This run uses the ASAP7 PDK with modified .lib files. The gates' delay, capacitance and power values were changed, so the results differ from those of the original ASAP7. The other PDK files (.lef, .gds, wire RC) are unchanged.

$ cat src/rtl/btn_debounce_pulse.sv
// Push-button conditioner: 2-flop synchroniser, consecutive-sample debounce,
// press/release edge pulses and an optional hold-to-repeat pulse train.
module btn_debounce_pulse #(
  parameter int unsigned DEBOUNCE_CYCLES = 4,
  parameter int unsigned REPEAT_DELAY    = 10,
  parameter int unsigned REPEAT_PERIOD   = 3,
  parameter int unsigned REPEAT_EN       = 1,
  parameter int unsigned BTN_ACTIVE_LOW  = 0,
  parameter int unsigned CNT_W           = 16
) (
  input  logic clk,
  input  logic rst_n,
  input  logic btn_raw,
  output logic btn_level,
  output logic press_pulse,
  output logic release_pulse,
  output logic repeat_pulse,
  output logic key_pulse
);

  localparam logic             ACTIVE_LOW = (BTN_ACTIVE_LOW != 0);
  localparam logic             REPEAT_ON  = (REPEAT_EN != 0);
  localparam logic [CNT_W-1:0] DB_LAST    = CNT_W'(DEBOUNCE_CYCLES - 1);
  localparam logic [CNT_W-1:0] DELAY_LAST = CNT_W'(REPEAT_DELAY - 1);
  localparam logic [CNT_W-1:0] PER_LAST   = CNT_W'(REPEAT_PERIOD - 1);

  typedef enum logic [1:0] {
    ST_IDLE   = 2'd0,
    ST_HOLD   = 2'd1,
    ST_REPEAT = 2'd2
  } state_t;

  logic             sync_q1;
  logic             sync_q2;
  logic [CNT_W-1:0] db_cnt;
  logic             db_hit;
  logic             level_rise;
  logic             level_fall;

  state_t           state_q;
  state_t           state_d;
  logic [CNT_W-1:0] rcnt_q;
  logic [CNT_W-1:0] rcnt_d;
  logic             repeat_d;

  // Polarity-normalised two-flop synchroniser
  always_ff @(posedge clk or negedge rst_n) begin
    if (!rst_n) begin
      sync_q1 <= 1'b0;
      sync_q2 <= 1'b0;
    end else begin
      sync_q1 <= btn_raw ^ ACTIVE_LOW;
      sync_q2 <= sync_q1;
    end
  end

  // Level flips on the edge where the disagreement run reaches its limit
  always_comb begin
    db_hit     = (sync_q2 != btn_level) && (db_cnt == DB_LAST);
    level_rise = db_hit && sync_q2;
    level_fall = db_hit && !sync_q2;
  end

  always_ff @(posedge clk or negedge rst_n) begin
    if (!rst_n) begin
      db_cnt    <= '0;
      btn_level <= 1'b0;
    end else if (sync_q2 == btn_level) begin
      db_cnt <= '0;
    end else if (db_hit) begin
      btn_level <= sync_q2;
      db_cnt    <= '0;
    end else begin
      db_cnt <= db_cnt + CNT_W'(1);
    end
  end

  // Repeat FSM: state register
  always_ff @(posedge clk or negedge rst_n) begin
    if (!rst_n) begin
      state_q <= ST_IDLE;
      rcnt_q  <= '0;
    end else begin
      state_q <= state_d;
      rcnt_q  <= rcnt_d;
    end
  end

  // Repeat FSM: next state; a release wins over any pending repeat
  always_comb begin
    state_d = state_q;
    rcnt_d  = rcnt_q;
    if (level_fall) begin
      state_d = ST_IDLE;
      rcnt_d  = '0;
    end else begin
      case (state_q)
        ST_IDLE: begin
          if (REPEAT_ON && level_rise) begin
            state_d = ST_HOLD;
            rcnt_d  = '0;
          end
        end
        ST_HOLD: begin
          if (rcnt_q == DELAY_LAST) begin
            state_d = ST_REPEAT;
            rcnt_d  = '0;
          end else begin
            rcnt_d = rcnt_q + CNT_W'(1);
          end
        end
        ST_REPEAT: begin
          if (rcnt_q == PER_LAST) begin
            rcnt_d = '0;
          end else begin
            rcnt_d = rcnt_q + CNT_W'(1);
          end
        end
        default: begin
          state_d = ST_IDLE;
          rcnt_d  = '0;
        end
      endcase
    end
  end

  // Repeat FSM: output decode
  always_comb begin
    repeat_d = 1'b0;
    if (!level_fall) begin
      case (state_q)
        ST_HOLD:   repeat_d = (rcnt_q == DELAY_LAST);
        ST_REPEAT: repeat_d = (rcnt_q == PER_LAST);
        default:   repeat_d = 1'b0;
      endcase
    end
  end

  // Registered pulse outputs, aligned with the first cycle of the new level
  always_ff @(posedge clk or negedge rst_n) begin
    if (!rst_n) begin
      press_pulse   <= 1'b0;
      release_pulse <= 1'b0;
      repeat_pulse  <= 1'b0;
      key_pulse     <= 1'b0;
    end else begin
      press_pulse   <= level_rise;
      release_pulse <= level_fall;
      repeat_pulse  <= repeat_d;
      key_pulse     <= level_rise | repeat_d;
    end
  end

endmodule

$ cat config.mk
export PLATFORM = asap7
export DESIGN_NAME = btn_debounce_pulse
export DESIGN_NICKNAME = d
export VERILOG_FILES = /design/src/rtl/btn_debounce_pulse.sv
export SDC_FILE = /design/constraint.sdc
export NUM_CORES = 1
export LEC_CHECK = 0
export BUFFER_PORTS_ARGS = -buffer_cell BUFx2_ASAP7_75t_R
export CAP_MARGIN = 20
export CORE_UTILIZATION = 53
export CORNER = TC
export DETAILED_ROUTE_END_ITERATION = 12
export PLACE_DENSITY = 0.72
export SETUP_SLACK_MARGIN = 30.0
export SYNTH_ARGS = -nofsm -noshare
export SYNTH_HDL_FRONTEND = slang
export SYNTH_SLANG_ARGS = --single-unit
export TC_NLDM_LIB_FILES = /design/modified/asap7sc7p5t_AO_RVT_TT_nldm_211120.lib /design/modified/asap7sc7p5t_INVBUF_RVT_TT_nldm_220122.lib /design/modified/asap7sc7p5t_OA_RVT_TT_nldm_211120.lib /design/modified/asap7sc7p5t_SIMPLE_RVT_TT_nldm_211120.lib /design/modified/asap7sc7p5t_SEQ_RVT_TT_nldm_220123.lib
$ cat constraint.sdc
# times in ps, capacitances in fF
create_clock -name clk -period 450 [get_ports clk]
set_input_delay 22.5 -clock clk [delete_from_list [all_inputs] [get_ports clk]]
set_output_delay 22.5 -clock clk [all_outputs]
set_load 3 [all_outputs]
$ cat asap7_excerpts/config.mk
# Excerpt of asap7/config.mk
# The design's config.mk overrides what is set with ?=.
export DONT_USE_CELLS          = *x1p*_ASAP7* *xp*_ASAP7*
export DONT_USE_CELLS          += SDF* ICG*
export IO_PLACER_H             ?= M4
export IO_PLACER_V             ?= M5
export PLACE_DENSITY ?= 0.60
export MIN_ROUTING_LAYER       ?= M2
export MIN_CLK_ROUTING_LAYER   ?= M4
export MAX_ROUTING_LAYER       ?= M7
$ cat asap7_excerpts/tech.lef
# Excerpt of asap7/lef/asap7_tech_1x_201209.lef
LAYER M2
  TYPE ROUTING ;
  DIRECTION HORIZONTAL ;
  WIDTH 0.018 ;
  PITCH 0.045 0.036 ;
END M2
LAYER M3
  TYPE ROUTING ;
  DIRECTION VERTICAL ;
  PITCH 0.036 ;
  WIDTH 0.018 ;
END M3
LAYER M4
  TYPE ROUTING ;
  DIRECTION HORIZONTAL ;
  PITCH 0.048 ;
  WIDTH 0.024 ;
END M4
LAYER M5
  TYPE ROUTING ;
  DIRECTION VERTICAL ;
  PITCH 0.048 ;
  WIDTH 0.024 ;
END M5
LAYER M6
  TYPE ROUTING ;
  DIRECTION HORIZONTAL ;
  PITCH 0.064 ;
  WIDTH 0.032 ;
END M6
LAYER M7
  TYPE ROUTING ;
  DIRECTION VERTICAL ;
  PITCH 0.064 ;
  WIDTH 0.032 ;
  TYPE ROUTING ;
  DIRECTION VERTICAL ;
END M7
# Excerpt of asap7/lef/asap7sc7p5t_28_R_1x_220121a.lef
SITE asap7sc7p5t
  CLASS CORE ;
  SIZE 0.054 BY 0.270 ;
END asap7sc7p5t
$ cat asap7_excerpts/setRC.tcl
# Excerpt of asap7/setRC.tcl
# Resistance in kohm and capacitance in fF, per um of wire. Final timing uses extracted values instead.
set_layer_rc -layer M2 -resistance 4.62311E-02 -capacitance 1.84542E-01
set_layer_rc -layer M3 -resistance 3.63251E-02 -capacitance 1.53955E-01
set_layer_rc -layer M4 -resistance 2.03083E-02 -capacitance 1.89434E-01
set_layer_rc -layer M5 -resistance 1.93005E-02 -capacitance 1.71593E-01
set_layer_rc -layer M6 -resistance 1.18619E-02 -capacitance 1.76146E-01
set_layer_rc -layer M7 -resistance 1.25311E-02 -capacitance 1.47030E-01
set_wire_rc -signal -resistance 3.23151E-02 -capacitance 1.73323E-01
set_wire_rc -clock -resistance 5.13971E-02 -capacitance 1.44549E-01
$ cat asap7_excerpts/modified/cells.lib
/* modified .lib (not the original values) */
/* Excerpt of the modified library that the flow read. Cells: for some kinds of gate, the type with
   the most instances after synthesis of the first run. It also covers part of the worst setup path
   after layout of the first run. Delay tables are given for some arcs of that path, cut to the rows
   and columns near its slews and loads. Where several tables fit an arc's edges, the slowest sets
   its delay; tables that set no delay on this path are left out. The other tables are samples, cut
   to their first index points. Units and nominal conditions, the same in each file, are given once.
   Everything else is left out. */
/* /design/modified/asap7sc7p5t_AO_RVT_TT_nldm_211120.lib (modified) */
library (asap7sc7p5t_AO_RVT_TT_nldm_211120) {
  delay_model : table_lookup;
  capacitive_load_unit (1,ff);
  leakage_power_unit : "1pW";
  time_unit : "1ps";
  voltage_unit : "1V";
  nom_voltage : 0.7;
  lu_table_template (delay_template_7x7_x1) {
    variable_1 : input_net_transition;
    variable_2 : total_output_net_capacitance;
  }
  cell (AO21x1_ASAP7_75t_R) {
    area : 0.08748;
    leakage_power () {
      value : 115.266;
    }
    pin (Y) {
      direction : output;
      function : "(A1 * A2) + (B)";
      timing () {
        related_pin : "A1";
        timing_sense : positive_unate;
        timing_type : combinational;
        cell_rise (delay_template_7x7_x1) {
          index_1 ("5, 10");
          index_2 ("0.72, 1.44");
          values ( \
            "12.6214, 15.0986", \
            "13.46, 15.9361" \
          );
        }
      }
    }
    pin (A1) {
      direction : input;
      capacitance : 0.44482;
    }
    pin (A2) {
      direction : input;
      capacitance : 0.456016;
    }
    pin (B) {
      direction : input;
      capacitance : 0.45659;
    }
  }
}
/* /design/modified/asap7sc7p5t_INVBUF_RVT_TT_nldm_220122.lib (modified) */
library (asap7sc7p5t_INVBUF_RVT_TT_nldm_211120) {
  lu_table_template (delay_template_7x7_x1) {
    variable_1 : input_net_transition;
    variable_2 : total_output_net_capacitance;
  }
  cell (BUFx2_ASAP7_75t_R) {
    area : 0.0729;
    leakage_power () {
      value : 155.526;
    }
    pin (Y) {
      direction : output;
      function : "A";
      timing () {
        related_pin : "A";
        timing_sense : positive_unate;
        timing_type : combinational;
        cell_rise (delay_template_7x7_x1) {
          index_1 ("5, 10, 20");
          index_2 ("1.44, 2.88, 5.76");
          values ( \
            "16.6249, 19.8799, 25.7453", \
            "18.3701, 21.5566, 27.5295", \
            "21.5415, 24.7495, 30.589" \
          );
        }
      }
    }
    pin (A) {
      direction : input;
      capacitance : 0.577021;
    }
  }
  cell (INVx1_ASAP7_75t_R) {
    area : 0.04374;
    leakage_power () {
      value : 56.2747;
    }
    pin (Y) {
      direction : output;
      function : "!A";
      timing () {
        related_pin : "A";
        timing_sense : negative_unate;
        timing_type : combinational;
        cell_rise (delay_template_7x7_x1) {
          index_1 ("5, 10, 20");
          index_2 ("0.72, 1.44");
          values ( \
            "7.11436, 10.1365", \
            "8.96034, 11.9644", \
            "11.941, 15.7267" \
          );
        }
      }
    }
    pin (A) {
      direction : input;
      capacitance : 0.483544;
    }
  }
}
/* /design/modified/asap7sc7p5t_OA_RVT_TT_nldm_211120.lib (modified) */
library (asap7sc7p5t_OA_RVT_TT_nldm_211120) {
  lu_table_template (delay_template_7x7_x1) {
    variable_1 : input_net_transition;
    variable_2 : total_output_net_capacitance;
  }
  power_lut_template (power_template_7x7_x1) {
    variable_1 : input_transition_time;
    variable_2 : total_output_net_capacitance;
  }
  cell (OAI21x1_ASAP7_75t_R) {
    area : 0.11664;
    leakage_power () {
      value : 190.516;
    }
    pin (Y) {
      direction : output;
      function : "(!A1 * !A2) + (!B)";
      timing () {
        related_pin : "A1";
        timing_sense : negative_unate;
        timing_type : combinational;
        cell_rise (delay_template_7x7_x1) {
          index_1 ("5, 10, 20");
          index_2 ("0.72, 1.44, 2.88");
          values ( \
            "9.60839, 12.2587, 17.5186", \
            "11.0192, 13.6961, 18.9892", \
            "13.9455, 16.7614, 22.0729" \
          );
        }
      }
      internal_power () {
        related_pin : "B";
        when : "(!A1 * A2)";
        rise_power (power_template_7x7_x1) {
          index_1 ("5, 10, 20");
          index_2 ("0.72, 1.44");
          values ( \
            "0.455621, 0.460515", \
            "0.44235, 0.451213", \
            "0.436583, 0.439173" \
          );
        }
      }
    }
    pin (A1) {
      direction : input;
      capacitance : 0.845424;
    }
    pin (A2) {
      direction : input;
      capacitance : 0.723898;
    }
    pin (B) {
      direction : input;
      capacitance : 0.950524;
    }
  }
}
/* /design/modified/asap7sc7p5t_SIMPLE_RVT_TT_nldm_211120.lib (modified) */
library (asap7sc7p5t_SIMPLE_RVT_TT_nldm_211120) {
  lu_table_template (delay_template_7x7_x1) {
    variable_1 : input_net_transition;
    variable_2 : total_output_net_capacitance;
  }
  power_lut_template (power_template_7x7_x1) {
    variable_1 : input_transition_time;
    variable_2 : total_output_net_capacitance;
  }
  cell (AND2x2_ASAP7_75t_R) {
    area : 0.08748;
    pin (Y) {
      direction : output;
      function : "(A * B)";
      timing () {
        related_pin : "B";
        timing_sense : positive_unate;
        timing_type : combinational;
        cell_rise (delay_template_7x7_x1) {
          index_1 ("10, 20");
          index_2 ("1.44, 2.88");
          values ( \
            "16.2023, 18.9785", \
            "18.5494, 21.3051" \
          );
        }
      }
    }
    pin (A) {
      direction : input;
      capacitance : 0.531659;
    }
    pin (B) {
      direction : input;
      capacitance : 0.578954;
    }
  }
  cell (AND3x1_ASAP7_75t_R) {
    area : 0.08748;
    leakage_power () {
      value : 101.768;
    }
    pin (Y) {
      direction : output;
      function : "(A * B * C)";
    }
    pin (A) {
      direction : input;
      capacitance : 0.648731;
    }
    pin (B) {
      direction : input;
      capacitance : 0.608317;
    }
    pin (C) {
      direction : input;
      capacitance : 0.607519;
    }
  }
  cell (NAND2x1_ASAP7_75t_R) {
    area : 0.08748;
    leakage_power () {
      value : 108.57;
    }
    pin (Y) {
      direction : output;
      function : "(!A) + (!B)";
      timing () {
        related_pin : "A";
        timing_sense : negative_unate;
        timing_type : combinational;
        cell_rise (delay_template_7x7_x1) {
          index_1 ("5, 10");
          index_2 ("0.72, 1.44");
          values ( \
            "11.311, 14.542", \
            "13.1808, 16.5179" \
          );
        }
      }
      internal_power () {
        related_pin : "B";
        rise_power (power_template_7x7_x1) {
          index_1 ("5, 10");
          index_2 ("0.72, 1.44");
          values ( \
            "0.259819, 0.270155", \
            "0.249598, 0.257695" \
          );
        }
      }
    }
    pin (A) {
      direction : input;
      capacitance : 0.940674;
    }
    pin (B) {
      direction : input;
      capacitance : 0.940814;
    }
  }
  cell (NOR2x1_ASAP7_75t_R) {
    area : 0.08748;
    leakage_power () {
      value : 98.4754;
    }
    pin (Y) {
      direction : output;
      function : "(!A * !B)";
      timing () {
        related_pin : "A";
        timing_sense : negative_unate;
        timing_type : combinational;
        cell_rise (delay_template_7x7_x1) {
          index_1 ("5, 10, 20");
          index_2 ("0.72, 1.44, 2.88");
          values ( \
            "10.2557, 13.356, 19.4637", \
            "11.9173, 15.042, 21.1814", \
            "14.5553, 18.0323, 24.2046" \
          );
        }
      }
    }
    pin (A) {
      direction : input;
      capacitance : 1.04141;
    }
    pin (B) {
      direction : input;
      capacitance : 1.05787;
    }
  }
  cell (OR3x1_ASAP7_75t_R) {
    area : 0.08748;
    leakage_power () {
      value : 67.1748;
    }
    pin (Y) {
      direction : output;
      function : "(A) + (B) + (C)";
      timing () {
        related_pin : "B";
        timing_sense : positive_unate;
        timing_type : combinational;
        cell_fall (delay_template_7x7_x1) {
          index_1 ("10, 20, 40");
          index_2 ("2.88, 5.76, 11.52");
          values ( \
            "35.8084, 45.4837, 63.4555", \
            "38.0583, 47.7352, 65.7205", \
            "42.3567, 52.065, 70.041" \
          );
        }
      }
    }
    pin (A) {
      direction : input;
      capacitance : 0.455462;
    }
    pin (B) {
      direction : input;
      capacitance : 0.425858;
    }
    pin (C) {
      direction : input;
      capacitance : 0.426078;
    }
  }
  cell (OR4x1_ASAP7_75t_R) {
    area : 0.10206;
    pin (Y) {
      direction : output;
      function : "(A) + (B) + (C) + (D)";
      timing () {
        related_pin : "D";
        timing_sense : positive_unate;
        timing_type : combinational;
        cell_fall (delay_template_7x7_x1) {
          index_1 ("20, 40");
          index_2 ("1.44, 2.88, 5.76");
          values ( \
            "41.0104, 47.2118, 57.5944", \
            "44.2067, 50.3767, 60.7561" \
          );
        }
      }
    }
    pin (A) {
      direction : input;
      capacitance : 0.459055;
    }
    pin (B) {
      direction : input;
      capacitance : 0.424928;
    }
    pin (C) {
      direction : input;
      capacitance : 0.421788;
    }
    pin (D) {
      direction : input;
      capacitance : 0.436769;
    }
  }
  cell (OR5x1_ASAP7_75t_R) {
    area : 0.11664;
    pin (Y) {
      direction : output;
      function : "(A) + (B) + (C) + (D) + (E)";
      timing () {
        related_pin : "E";
        timing_sense : positive_unate;
        timing_type : combinational;
        cell_fall (delay_template_7x7_x1) {
          index_1 ("20, 40, 80");
          index_2 ("1.44, 2.88, 5.76, 11.52");
          values ( \
            "49.7644, 56.6076, 67.7553, 87.0547", \
            "52.8141, 59.6475, 70.7938, 90.0858", \
            "57.4494, 64.3782, 75.6271, 94.9983" \
          );
        }
      }
    }
    pin (A) {
      direction : input;
      capacitance : 0.397829;
    }
    pin (B) {
      direction : input;
      capacitance : 0.361644;
    }
    pin (C) {
      direction : input;
      capacitance : 0.360365;
    }
    pin (D) {
      direction : input;
      capacitance : 0.36085;
    }
    pin (E) {
      direction : input;
      capacitance : 0.389577;
    }
  }
  cell (TIEHIx1_ASAP7_75t_R) {
    area : 0.04374;
    leakage_power () {
      value : 0.596246;
    }
    pin (H) {
      direction : output;
      function : "1";
    }
  }
  cell (XOR2x2_ASAP7_75t_R) {
    area : 0.16038;
    leakage_power () {
      value : 227.33;
    }
    pin (Y) {
      direction : output;
      function : "(A * !B) + (!A * B)";
      timing () {
        related_pin : "B";
        timing_sense : negative_unate;
        timing_type : combinational;
        when : "A";
        cell_rise (delay_template_7x7_x1) {
          index_1 ("10, 20");
          index_2 ("1.44, 2.88, 5.76");
          values ( \
            "44.9001, 49.8658, 58.3676", \
            "49.4386, 54.4036, 62.9307" \
          );
        }
      }
    }
    pin (A) {
      direction : input;
      capacitance : 1.01292;
    }
    pin (B) {
      direction : input;
      capacitance : 1.06923;
    }
  }
}
/* /design/modified/asap7sc7p5t_SEQ_RVT_TT_nldm_220123.lib (modified) */
library (asap7sc7p5t_SEQ_RVT_TT_nldm_220123) {
  lu_table_template (delay_template_7x7) {
    variable_1 : input_net_transition;
    variable_2 : total_output_net_capacitance;
  }
  power_lut_template (passive_power_template_7x1) {
    variable_1 : input_transition_time;
  }
  cell (DFFASRHQNx1_ASAP7_75t_R) {
    area : 0.37908;
    leakage_power () {
      value : 294.326;
    }
    pin (QN) {
      direction : output;
      function : "IQN";
      timing () {
        related_pin : "CLK";
        timing_sense : non_unate;
        timing_type : rising_edge;
        cell_fall (delay_template_7x7) {
          index_1 ("40, 80");
          index_2 ("2.88, 5.76, 11.52");
          values ( \
            "58.4804, 68.5571, 84.7845", \
            "64.646, 74.7254, 90.9555" \
          );
        }
      }
    }
    pin (CLK) {
      direction : input;
      capacitance : 0.41198;
      internal_power () {
        when : "(!D * !RESETN * !SETN * !QN)";
        rise_power (passive_power_template_7x1) {
          index_1 ("5, 10");
          values ( \
            "0.435233, 0.430496" \
          );
        }
      }
    }
    pin (D) {
      direction : input;
      capacitance : 0.499894;
    }
    pin (RESETN) {
      direction : input;
      capacitance : 0.658413;
    }
    pin (SETN) {
      direction : input;
      capacitance : 0.960711;
    }
    ff (IQN,IQNN) {
      clear : "!SETN";
      clocked_on : "CLK";
      next_state : "!D";
      preset : "!RESETN";
    }
  }
}
The following results are with the modified .lib, not the original.
== Word-level counts from Yosys, hierarchy flattened ==
Cells that the tools add are included.
Word-level totals
  flip-flop bits (word level): 41
  bits of input ports: 3
  output and inout bits: 5
  logic and storage cells: 44
Operators by class
  $add $sub $neg: 2
  equality and inequality tests: 10
  multiplexer cells: 13
  bitwise operators: 2
  reductions and logical operators: 7
Operators with widths (number)
  16-bit 2-to-1 mux: 6
  16-bit one-hot mux with 3 select lines: 1
  16-bit by 1-bit adder with 16-bit output (second input constant): 2
  16-bit by 2-bit == test with 1-bit output (second input constant): 2
  16-bit by 4-bit == test with 1-bit output (second input constant): 1
  2-bit 2-to-1 mux: 3
  3-bit != test (second input constant): 2
  2-bit one-hot mux with 3 select lines: 1
  1-bit logical AND: 3
  3-bit AND reduction: 1
  2-bit by 1-bit == test with 1-bit output (second input constant): 1
  2-bit == test (second input constant): 1
  2-bit logical NOT: 1
  2-bit != test (second input constant): 1
  1-bit one-hot mux with 2 select lines: 1
  2-bit AND reduction: 1
  1-bit == test: 1
  1-bit logical NOT: 1
  1-bit 2-to-1 mux: 1
  1-bit != test: 1
  1-bit NOT: 1
  1-bit OR: 1

== Logic depth before layout (Yosys ltp) ==
Gate-level depths: netlist of the first run.
  depth after elaboration: 6
  mapped depth: 7
  mapped depth without buffers: 7

== Least setup slack after synthesis of the first run ==
No wires, ideal clock.
  kind: reg-to-reg
  from: register db_cnt[0]
  to: register db_cnt[15]
  library setup time: 13.8 ps
  arrival: 295.4 ps
  data required time: 436.2 ps
  slack: 140.7 ps
  stages on the path, launching flop included: 7
  buffers on the path: 0
  clock period less this slack: 309.3 ps
  path through: DFFASRHQNx1 OR5x1 OR3x1 OR4x1 OR3x1 XOR2x2 AND2x2
Between the ends
  cells in the longest elaborated chain, start to end: 4
  elaborated cells on any way between the ends: 5
  classes of those cells: add/sub (1); eq/ne (1); mux (2); reduce/logical (1)
RTL lines
  from (decl): RTL line 35  | logic [CNT_W-1:0] db_cnt;
  from (signal assigned): RTL line 74  | db_cnt <= db_cnt + CNT_W'(1);
  parallel branches: the longest is 2 deep, another holds 16-bit by 1-bit adder with 16-bit output
  16-bit 2-to-1 mux (*): RTL line 70  | end else if (db_hit) begin
  16-bit 2-to-1 mux (*): RTL line 68  | end else if (sync_q2 == btn_level) begin
Mark *: on every way between the ends.
A chain may end at the register's enable or synchronous reset.

== Worst setup path in the final report of the first run ==
Same ends and word-level chain as after synthesis.

== Cells and area after synthesis of the first run, for the excerpt's cell types ==
Cells by type
  DFFASRHQNx1: number 41, total area 15.542 µm²
  NAND2x1: number 20, total area 1.750 µm²
  AND3x1: number 19, total area 1.662 µm²
  OAI21x1: number 16, total area 1.866 µm²
  INVx1: number 16, total area 0.700 µm²
  AO21x1: number 13, total area 1.137 µm²
  OR3x1: number 11, total area 0.962 µm²
  BUFx2: number 11, total area 0.802 µm²
  OR4x1: number 8, total area 0.816 µm²
  AND2x2: number 8, total area 0.700 µm²
  XOR2x2: number 4, total area 0.642 µm²
  NOR2x1: number 4, total area 0.350 µm²
  OR5x1: number 3, total area 0.350 µm²
  TIEHIx1: number 1, total area 0.044 µm²
  types not in the excerpt (10): number 33, total area 3.572 µm²
  total: number 208, total area 30.895 µm²

== Slew, load and delay along the final worst setup path of the first run ==
Loads are pin plus wire capacitance. Wire resistance can move a delay away from a plain table lookup.
Launch
  kind: reg-to-reg
  launch clock arrival: 53.6 ps
Arc by arc
  DFFASRHQNx1: timing arc CLK to QN, transitions rise to fall, input wire delay 0.0 ps, input transition 40.5 ps, fanout 6, load 4.60 fF, cell delay 64.4 ps, arrival at the output 117.9 ps
  OR5x1: timing arc E to Y, transitions fall to fall, input wire delay 0.4 ps, input transition 39.0 ps, fanout 5, load 3.40 fF, cell delay 61.2 ps, arrival at the output 179.6 ps
  OR3x1: timing arc B to Y, transitions fall to fall, input wire delay 0.6 ps, input transition 34.2 ps, fanout 6, load 4.07 fF, cell delay 44.9 ps, arrival at the output 225.2 ps
  OR4x1: timing arc D to Y, transitions fall to fall, input wire delay 0.4 ps, input transition 33.6 ps, fanout 4, load 2.56 fF, cell delay 47.9 ps, arrival at the output 273.4 ps
  OR3x1: timing arc C to Y, transitions fall to fall, input wire delay 0.2 ps, input transition 25.8 ps, fanout 2, load 1.76 fF, cell delay 34.9 ps, arrival at the output 308.4 ps
  XOR2x2: timing arc B to Y, transitions fall to rise, input wire delay 0.1 ps, input transition 18.3 ps, fanout 1, load 0.63 fF, cell delay 45.9 ps, arrival at the output 354.4 ps
  AND2x2: timing arc B to Y, transitions rise to rise, input wire delay 0.0 ps, input transition 11.9 ps, fanout 1, load 0.57 fF, cell delay 15.0 ps, arrival at the output 369.4 ps
End of the path
  arrival: 369.5 ps
  data required time: 496.1 ps
  slack: 126.6 ps

The following results are with the modified .lib, not the original.
==> impl_metrics.py, run 1 <==
metrics = {
    "synthesis": {
        "yosysTopAreaCellShare_pct": 50.3,
        "synth_common_cells": "DFFASRHQNx1 (41), NAND2x1 (20), AND3x1 (19), INVx1 (16), OAI21x1 (16)",
        "synthAdderAreaFrac_pct": 0,
        "synth-xor-area-share_pct": 2.60,
        "postSynthAreaPerCell_um2": 0.149,
        "ys_warn_count": 1,
        "yosys-top-cells-area": "DFFASRHQNx1 (50%), OAI21x1 (6.0%), NAND2x1 (5.7%)",
        "synth_comb_area_leader": "simple AND/OR/NAND/NOR gates",
        "ys.flop_type": "DFFASRHQNx1",
        "yosysMostFrequentCell": "DFFASRHQNx1",
        "yosys.area_share.simple_pct": 26.7,
        "synth_cells": 208,
        "synth_seq_cells": 41,
        "async_reset_ff_share_pct": 100,
        "synth_compound_area_share_pct": 15.4,
        "seq_area_frac_synth_pct": 50.3,
        "syn-cell-area_um2": 30.9,
        "yosysTopAreaCell": "DFFASRHQNx1",
        "ys_types": 24,
    },
    "worst_setup_path": {
        "critPathLaunchType": "register",
        "critPathTopFamily": "simple AND/OR/NAND/NOR gates",
        "r2r-start": "db_cnt[0]",
        "critPathMaxFanout": 6,
        "reg2regPathDepth": 6,
        "r2r_end": "db_cnt[15]",
        "crit_required_ps": 496,
        "end_kind": "register",
        "ff2ff_setup_slack_ps": 127,
        "cpMostUsedCell": "OR3x1",
        "path_cells": "OR5x1 > OR3x1 > OR4x1 > OR3x1 > XOR2x2 > AND2x2",
        "max_stage_delay_ps": 64,
        "cp-startpoint": "db_cnt[0]",
        "critical_path_arrival_ps": 369,
        "crit_buf_inv": 0,
        "critPathKind": "register to register",
        "slowest_stage": "DFFASRHQNx1",
    },
    "floorplan": {
        "core_area_um2": 55.1,
        "std_cell_rows": 27,
        "io_pins": 8,
        "die-height_um": 9.63,
        "start_util_pct": 56.1,
        "dieArea_um2": 92.8,
        "die_w_um": 9.63,
    },
    "sta": {
        "rsz0062_at_grt": "no",
        "setup_tns_ps": 0,
        "fin_crit_ps": 323,
        "slew_headroom_pct": 53.1,
        "fmax_mhz": 3090,
        "final_hold_viol_count": 2,
        "post-route-period-util_pct": 71.9,
        "fin_ws_ps": 127,
        "skew_ps": 6.39,
        "whs_ps": -0.507,
        "drv_slew": 0,
        "worstMarginPinSlew_ps": 150,
        "setup_viol": 0,
    },
    "clocking": {
        "root_buffer": "BUFx2",
        "cts_setup_buffers": 0,
        "cts_inserted_buffers": 5,
        "clk_pin_slew_ps": 41,
        "holdBufCountCts": 3,
        "cts_resized": 0,
        "clk_latency_ps": 55,
        "cts_tree": "done",
        "clockBufferDepth": 2,
        "cts_num_sinks": 41,
        "htree_levels": 2,
    },
    "cells_and_area": {
        "syn2layout_area_growth_pct": 14.2,
        "diodes": 0,
        "final_area_um2": 35.3,
        "drive_gt1_share_pct": 18.4,
        "final_nets": 257,
    },
    "routing": {
        "ant_nets": 0,
        "vias": 2005,
        "drt-wirelength-per-cell_um": 1.48,
        "drc_errors": 0,
        "drt-total-wl_um": 458,
        "via_per_inst": 6.49,
        "drtPass1Iterations": 3,
        "drtIter0Drc": 57,
    },
    "power_and_ir_drop": {
        "power_density_nw_per_um2": 9350,
        "vdd_ir_drop_max_mv": 2.06,
        "leakage_nw": 24.6,
    },
    "global_routing": {
        "grt_max_degree": 42,
        "grt-ovfl-total": 0,
        "grt_first_pass_wirelength_um": 772,
        "grt_pass1_vias": 1801,
        "grt.total_usage_pct": 6.64,
    },
    "placement": {
        "routabilityCongestion": 0.563,
        "post-place-ws_ps": 129,
        "numPortBuffers": 7,
        "dpl.hpwl_um": 324,
        "placed_cell_area_um2": 33.9,
    },
    "hold_path": {
        "hold_class": "primary input to async pin",
    },
    "run": {
        "drv_cap": 0,
    },
    "outcome": {
        "status": "finished, violations left",
        "violations": "hold timing",
    },
}
[kinds of logic after synthesis]
| logic type | Yosys count |
|---|---|
| AO/OA/AOI/OAI | 44 |
| XOR/XNOR | 5 |
| buffers and inverters | 27 |
| flip-flops | 41 |
| other | 1 |
| AND/OR/NAND/NOR | 90 |
[layout make-up]
cell class                      count  area (µm²)
Multi-Input combinational cell    139        13.8
Sequential cell                    41        15.5
Tie cell                           41        1.79
Inverter                           16       0.700
Fill cell                         297        19.8
Tap cell                           54        1.57
Clock inverter                      2       0.452
Timing Repair Buffer               10       0.729
Clock buffer                        6       0.685
[through the flow]
step,utilization [%],cells,power (mW)
finish,64.0,309,0.330
detailed placement,61.6,298,0.262
global placement,61.6,298,0.262
CTS,64.0,309,0.331
floorplan,-,248,0.252
global route,64.0,309,0.340
[registers in the layout, indices dropped and copies added, names as in the netlist]
signal	flops
btn_level	1
press_pulse	1
key_pulse	1
repeat_pulse	1
rcnt_q	16
release_pulse	1
sync_q1	1
sync_q2	1
db_cnt	16
state_q	2
[worst reg2reg max path: cells and delay by family (launching register included)]
| family | cells | stage delay [ps] |
|---|---|---|
| AND/OR/NAND/NOR | 5 | 206 |
| flip-flops | 1 | 64 |
| XOR/XNOR | 1 | 46 |
[per-layer routing]
metal | part of all wire [%] | global-route usage, % | up-vias | wire (µm)
M5 | 1.7 | 1.75 | 0 | 8
M2 | 41 | 16.3 | 1134 | 187
M3 | 49 | 12.6 | 88 | 226
M1 | - | - | 772 | -
M7 | 0 | 0 | - | 0
M6 | 0 | 0 | 0 | 0
M4 | 7.6 | 1.90 | 11 | 35
[where the power goes]
part           switching, mW  internal (mW)  total [mW]
clock network         0.0380         0.0331      0.0711
registers             0.0138          0.134       0.148
logic                 0.0617         0.0494       0.111
[placed cells by master, fill, tap and decap left out, types with 2 or more instances in the layout]
cell type / Yosys / routed
TIEHIx1: 1 / 41
AND4x1: 9 / 9
OAI21x1: 16 / 16
INVx1: 16 / 16
OR3x1: 11 / 11
OA211x2: 2 / 2
OR4x1: 8 / 8
OR5x1: 3 / 3
AO21x1: 13 / 13
AOI21x1: 3 / 3
AND3x1: 19 / 19
BUFx2: 11 / 15
NOR2x1: 4 / 4
OA21x2: 7 / 7
NAND2x1: 20 / 20
AND2x2: 8 / 8
DFFASRHQNx1: 41 / 41
OR2x2: 7 / 7
XOR2x2: 4 / 4
[how the worst max path moves through the flow]
stage,slack (ps),to,cells past startpoint
2_1_floorplan,141,db_cnt[15],6
3_3_place_gp,131,db_cnt[15],6
3_5_place_dp,129,db_cnt[15],6
4_1_cts,126,db_cnt[15],6
5_1_grt,117,db_cnt[15],6
6_report,127,db_cnt[15],6
Note: power is estimated with default switching activity, not from simulation.
==> run 2: changes to the inputs <==
Clock period 450 ps to 330 ps, I/O delays scaled along.
The following results are with the modified .lib, not the original.
==> impl_metrics.py, run 2 (synthesis gave the netlist of run 1 again) <==
metrics = {
    "outcome": {
        "status": "complete, no violations",
    },
    "routing": {
        "wl_m4_um": 40,
        "drt-total-wl_um": 475,
        "wl_m2_um": 193,
        "drtPass1Iterations": 3,
        "drc_errors": 0,
        "via_per_inst": 6.48,
        "ant_nets": 0,
        "drt-wirelength-per-cell_um": 1.50,
        "drtIter0Drc": 59,
        "dr_wl_m3_um": 232,
        "vias": 2048,
    },
    "worst_setup_path": {
        "end_kind": "register",
        "slowest_stage": "DFFASRHQNx1",
        "path_cells": "OR5x1 > OR4x1 > OR4x1 > OR4x1 > NAND2x1",
        "critPathKind": "register to register",
        "cpMostUsedCell": "OR4x1",
        "critPathLaunchType": "register",
        "reg2regPathDepth": 5,
        "crit_required_ps": 368,
        "critPathMaxFanout": 7,
        "critical_path_arrival_ps": 325,
        "max_stage_delay_ps": 65,
        "ff2ff_setup_slack_ps": 44,
    },
    "floorplan": {
        "start_util_pct": 56.1,
        "dieArea_um2": 92.8,
        "die-height_um": 9.63,
        "io_pins": 8,
        "die_w_um": 9.63,
        "core_area_um2": 55.1,
        "std_cell_rows": 27,
    },
    "sta": {
        "rsz0062_at_grt": "no",
        "post-route-period-util_pct": 86.8,
        "setup_tns_ps": 0,
        "skew_ps": 5.37,
        "drv_slew": 0,
        "setup_viol": 0,
        "slew_headroom_pct": 49.9,
        "fmax_mhz": 3490,
        "worstMarginPinSlew_ps": 160,
        "final_hold_viol_count": 0,
        "fin_crit_ps": 286,
    },
    "cells_and_area": {
        "syn2layout_area_growth_pct": 14.8,
        "final_nets": 264,
        "final_cells": 316,
        "final_cell_mix": "DFFASRHQNx1 (41), TIEHIx1 (41), NAND2x1 (20)",
        "drive_gt1_share_pct": 20.6,
        "diodes": 0,
        "reg_top3": "db_cnt x16, rcnt_q x16, state_q x2",
    },
    "global_routing": {
        "grt-ovfl-total": 0,
        "grt_max_degree": 42,
        "grt_first_pass_wirelength_um": 815,
        "grt_pass1_vias": 1855,
        "grt.total_usage_pct": 6.93,
    },
    "power_and_ir_drop": {
        "leakage_nw": 25.4,
        "power_density_nw_per_um2": 12400,
        "vdd_ir_drop_max_mv": 2.81,
    },
    "placement": {
        "routabilityCongestion": 0.552,
        "numPortBuffers": 7,
        "dp.cells": 302,
        "dpl.hpwl_um": 333,
    },
    "clocking": {
        "clk_pin_slew_ps": 35,
        "clockBufferDepth": 2,
        "htree_levels": 2,
        "clk_latency_ps": 53,
        "cts_inserted_buffers": 5,
        "root_buffer": "BUFx2",
        "cts_tree": "done",
        "cts_num_sinks": 41,
    },
    "run": {
        "drv_cap": 0,
    },
    "hold_path": {
        "hold_class": "primary input to async pin",
    },
}
[run 2: changes by cell type in the layout (fill, tap and decap cells not counted), sizes merged]
cell     previous run  this run
CKINVDC             1         0
INV                17        18
BUF                16        23
[run 2: power breakdown]
part           switching [mW]  internal [mW]
Clock                  0.0464         0.0321
Combinational          0.0895         0.0748
Sequential             0.0155          0.183
Total                   0.151          0.290
[run 2: worst paths after layout]
path | end | startpoint
setup / recovery | rcnt_q[15] | rcnt_q[2]
setup reg to reg | rcnt_q[15] | rcnt_q[2]
hold reg to reg | sync_q2 | sync_q1
hold / removal | db_cnt[8] | rst_n
max in group asynchronous | rcnt_q[1] | rst_n
min in group clk | sync_q1 | btn_raw
[run 2: final cells by class]
class / instances / area, µm²
Clock buffer: 6 / 0.539
Clock inverter: 2 / 0.190
Fill cell: 326 / 19.6
Inverter: 16 / 0.700
Multi-Input combinational cell: 139 / 13.8
Sequential cell: 41 / 15.5
Tap cell: 54 / 1.57
Tie cell: 41 / 1.79
Timing Repair Buffer: 17 / 1.33
[run 2: per-layer routing]
layer	GRT usage (%)	vias to the layer above	share of wire, %
M1	-	786	-
M3	13.3	108	49
M5	2.37	0	1.9
M6	0	0	0
M7	0	-	0
M2	16.7	1145	41
M4	1.68	9	8.4
[run 2: worst max-delay path, delay by kind of cell (launching register included)]
kind             cells  cell delay (ps)
flip-flops           1               65
AND/OR/NAND/NOR      5              207
[run 2: through the flow]
stage	hold slack [ps]	utilization, %	area [µm²]	setup slack (ps)	total power [mW]
finish	10.8	64.4	35.5	43.6	0.441
global route	10.8	64.4	35.5	36.3	0.455
CTS	11.5	64.0	35.3	36.7	0.440
detailed placement	24.1	62.2	34.3	39.6	0.365
global placement	23.8	62.2	34.3	42.3	0.364
floorplan	0.628	-	32.6	28.7	0.343
[run 2: what timing repair did]
action / 4_1_cts / 5_1_grt
hold endpoints to repair: 5 / 0
setup endpoints to repair: 0 / 1
hold buffers: 4 / 0
resized for setup: 0 / 0
setup buffers: 0 / 2
==> run 3: changes to the inputs <==
Settings changed: GPL_TIMING_DRIVEN from default to 0, RECOVER_POWER from default to 25.
The following results are with the modified .lib, not the original.
==> impl_metrics.py, run 3 (synthesis gave the netlist of run 1 again) <==
metrics = {
    "clocking": {
        "clk_pin_slew_ps": 38,
        "clk_latency_ps": 54,
        "clockBufferDepth": 2,
        "cts_tree": "done",
        "root_buffer": "BUFx2",
        "cts_num_sinks": 41,
        "cts_inserted_buffers": 5,
        "htree_levels": 2,
    },
    "outcome": {
        "status": "complete, no violations",
    },
    "floorplan": {
        "start_util_pct": 56.1,
        "die-height_um": 9.63,
        "core_area_um2": 55.1,
        "io_pins": 8,
        "std_cell_rows": 27,
        "dieArea_um2": 92.8,
        "die_w_um": 9.63,
    },
    "power_and_ir_drop": {
        "clkPwrFrac_pct": 24.2,
        "power_density_nw_per_um2": 13300,
        "seq_power_share_pct": 40.5,
        "power.internal_mw": 0.332,
        "swShare_pct": 32.1,
        "pwr-share-comb_pct": 35.3,
        "leakage_nw": 27.8,
        "p_total_mw": 0.488,
        "p_sw_mw": 0.157,
        "vdd_ir_drop_max_mv": 3.11,
    },
    "cells_and_area": {
        "reg_top3": "db_cnt x16, rcnt_q x16, state_q x2",
        "final_nets": 275,
        "diodes": 0,
        "multi_input_area_um2": 13.8,
        "register_area_um2": 15.5,
        "final_cell_mix": "DFFASRHQNx1 (41), TIEHIx1 (41), BUFx2 (27)",
        "drive_gt1_share_pct": 24.2,
        "syn2layout_area_growth_pct": 18.8,
        "nFillCells": 319,
    },
    "global_routing": {
        "grt.total_usage_pct": 7.04,
        "grt-ovfl-total": 0,
        "grt_first_pass_wirelength_um": 816,
        "grt_max_degree": 42,
        "grt_pass1_vias": 1885,
    },
    "worst_setup_path": {
        "crit_required_ps": 372,
        "path_cells": "OR5x1 > OR3x2 > OR4x1 > OR3x1 > XOR2x2 > AND2x2",
        "reg2regPathDepth": 6,
        "critical_path_arrival_ps": 333,
        "slowest_stage": "DFFASRHQNx1",
        "critPathMaxFanout": 6,
        "end_kind": "register",
        "critPathLaunchType": "register",
        "r2r-start": "db_cnt[0]",
        "cp-startpoint": "db_cnt[0]",
        "critPathKind": "register to register",
        "max_stage_delay_ps": 51,
    },
    "routing": {
        "ant_nets": 0,
        "via_per_inst": 6.48,
        "drt-wirelength-per-cell_um": 1.50,
        "drtPass1Iterations": 3,
        "vias": 2118,
        "drc_errors": 0,
        "wl_m4_um": 40,
        "drtIter0Drc": 59,
        "wl_m2_um": 197,
        "drt-total-wl_um": 491,
        "dr_wl_m3_um": 244,
    },
    "run": {
        "drv_cap": 0,
    },
    "sta": {
        "rsz0062_at_grt": "no",
        "final_hold_viol_count": 0,
        "post-route-period-util_pct": 88.2,
        "setup_tns_ps": 0,
        "fmax_mhz": 3430,
        "slew_headroom_pct": 50.7,
        "drv_slew": 0,
        "setup_viol": 0,
        "skew_ps": 5.75,
        "fin_crit_ps": 291,
        "worstMarginPinSlew_ps": 158,
    },
    "placement": {
        "dpl.hpwl_um": 337,
        "routabilityCongestion": 0.544,
        "numPortBuffers": 7,
    },
    "hold_path": {
        "hold_class": "primary input to async pin",
    },
}
run 3: routing by layer:
layer	vias to the layer above	global-route usage, %	part of all wire, %
M1	808	-	-
M2	1202	16.5	40
M3	99	13.8	50
M4	9	2.22	8.1
M5	0	2.03	1.8
M6	0	0	0
M7	-	0	0
run 3: final timing paths:
kind                               to  slack, ps
min in group clk              sync_q1          9
max                        db_cnt[15]         39
min                        db_cnt[13]          6
max reg2reg                db_cnt[15]         39
max in group asynchronous   rcnt_q[2]        287
min reg2reg                   sync_q2         33
run 3: through the flow:
stage               setup WS [ps]  hold WS [ps]  cell area, µm²  util (%)  instances
finish                       38.8          5.83            36.7      66.6        327
global placement             14.5          23.8            34.7      63.0        309
CTS                          34.1          8.83            36.6      66.5        326
global route                 36.0          7.63            36.7      66.6        327
floorplan                    28.7         0.628            32.6         -        248
detailed placement           12.0          23.8            34.7      63.0        309
run 3: layout make-up:
class	count	share of cell area, %
Buffer	11	2.18
Inverter	16	1.91
Tap cell	54	4.29
Timing Repair Buffer	17	3.61
Sequential cell	41	42.3
Multi-Input combinational cell	139	37.6
Tie cell	41	4.88
Clock buffer	8	3.14
run 3: power groups by stage:
stage | Sequential (mW) | Combinational [mW] | Clock [mW]
after floorplan | 0.205 | 0.138 | 0
after global placement | 0.208 | 0.159 | 0
after detailed placement | 0.208 | 0.159 | 0
after CTS | 0.197 | 0.172 | 0.119
after global routing | 0.199 | 0.180 | 0.123
final | 0.198 | 0.172 | 0.118
run 3: timing repair:
action                                  4_1_cts  5_1_grt
gates resized for setup                       1        0
pin swaps                                     1        1
setup buffers                                 5        1
hold buffers                                  4        0
endpoints found under the hold margin        23        0
endpoints found under the setup margin        1        1
run 3: critical path: cells and delay by family, from the launching register on:
family           cells  cell delay, ps
XOR/XNOR             1              45
flip-flops           1              51
AND/OR/NAND/NOR      5             182
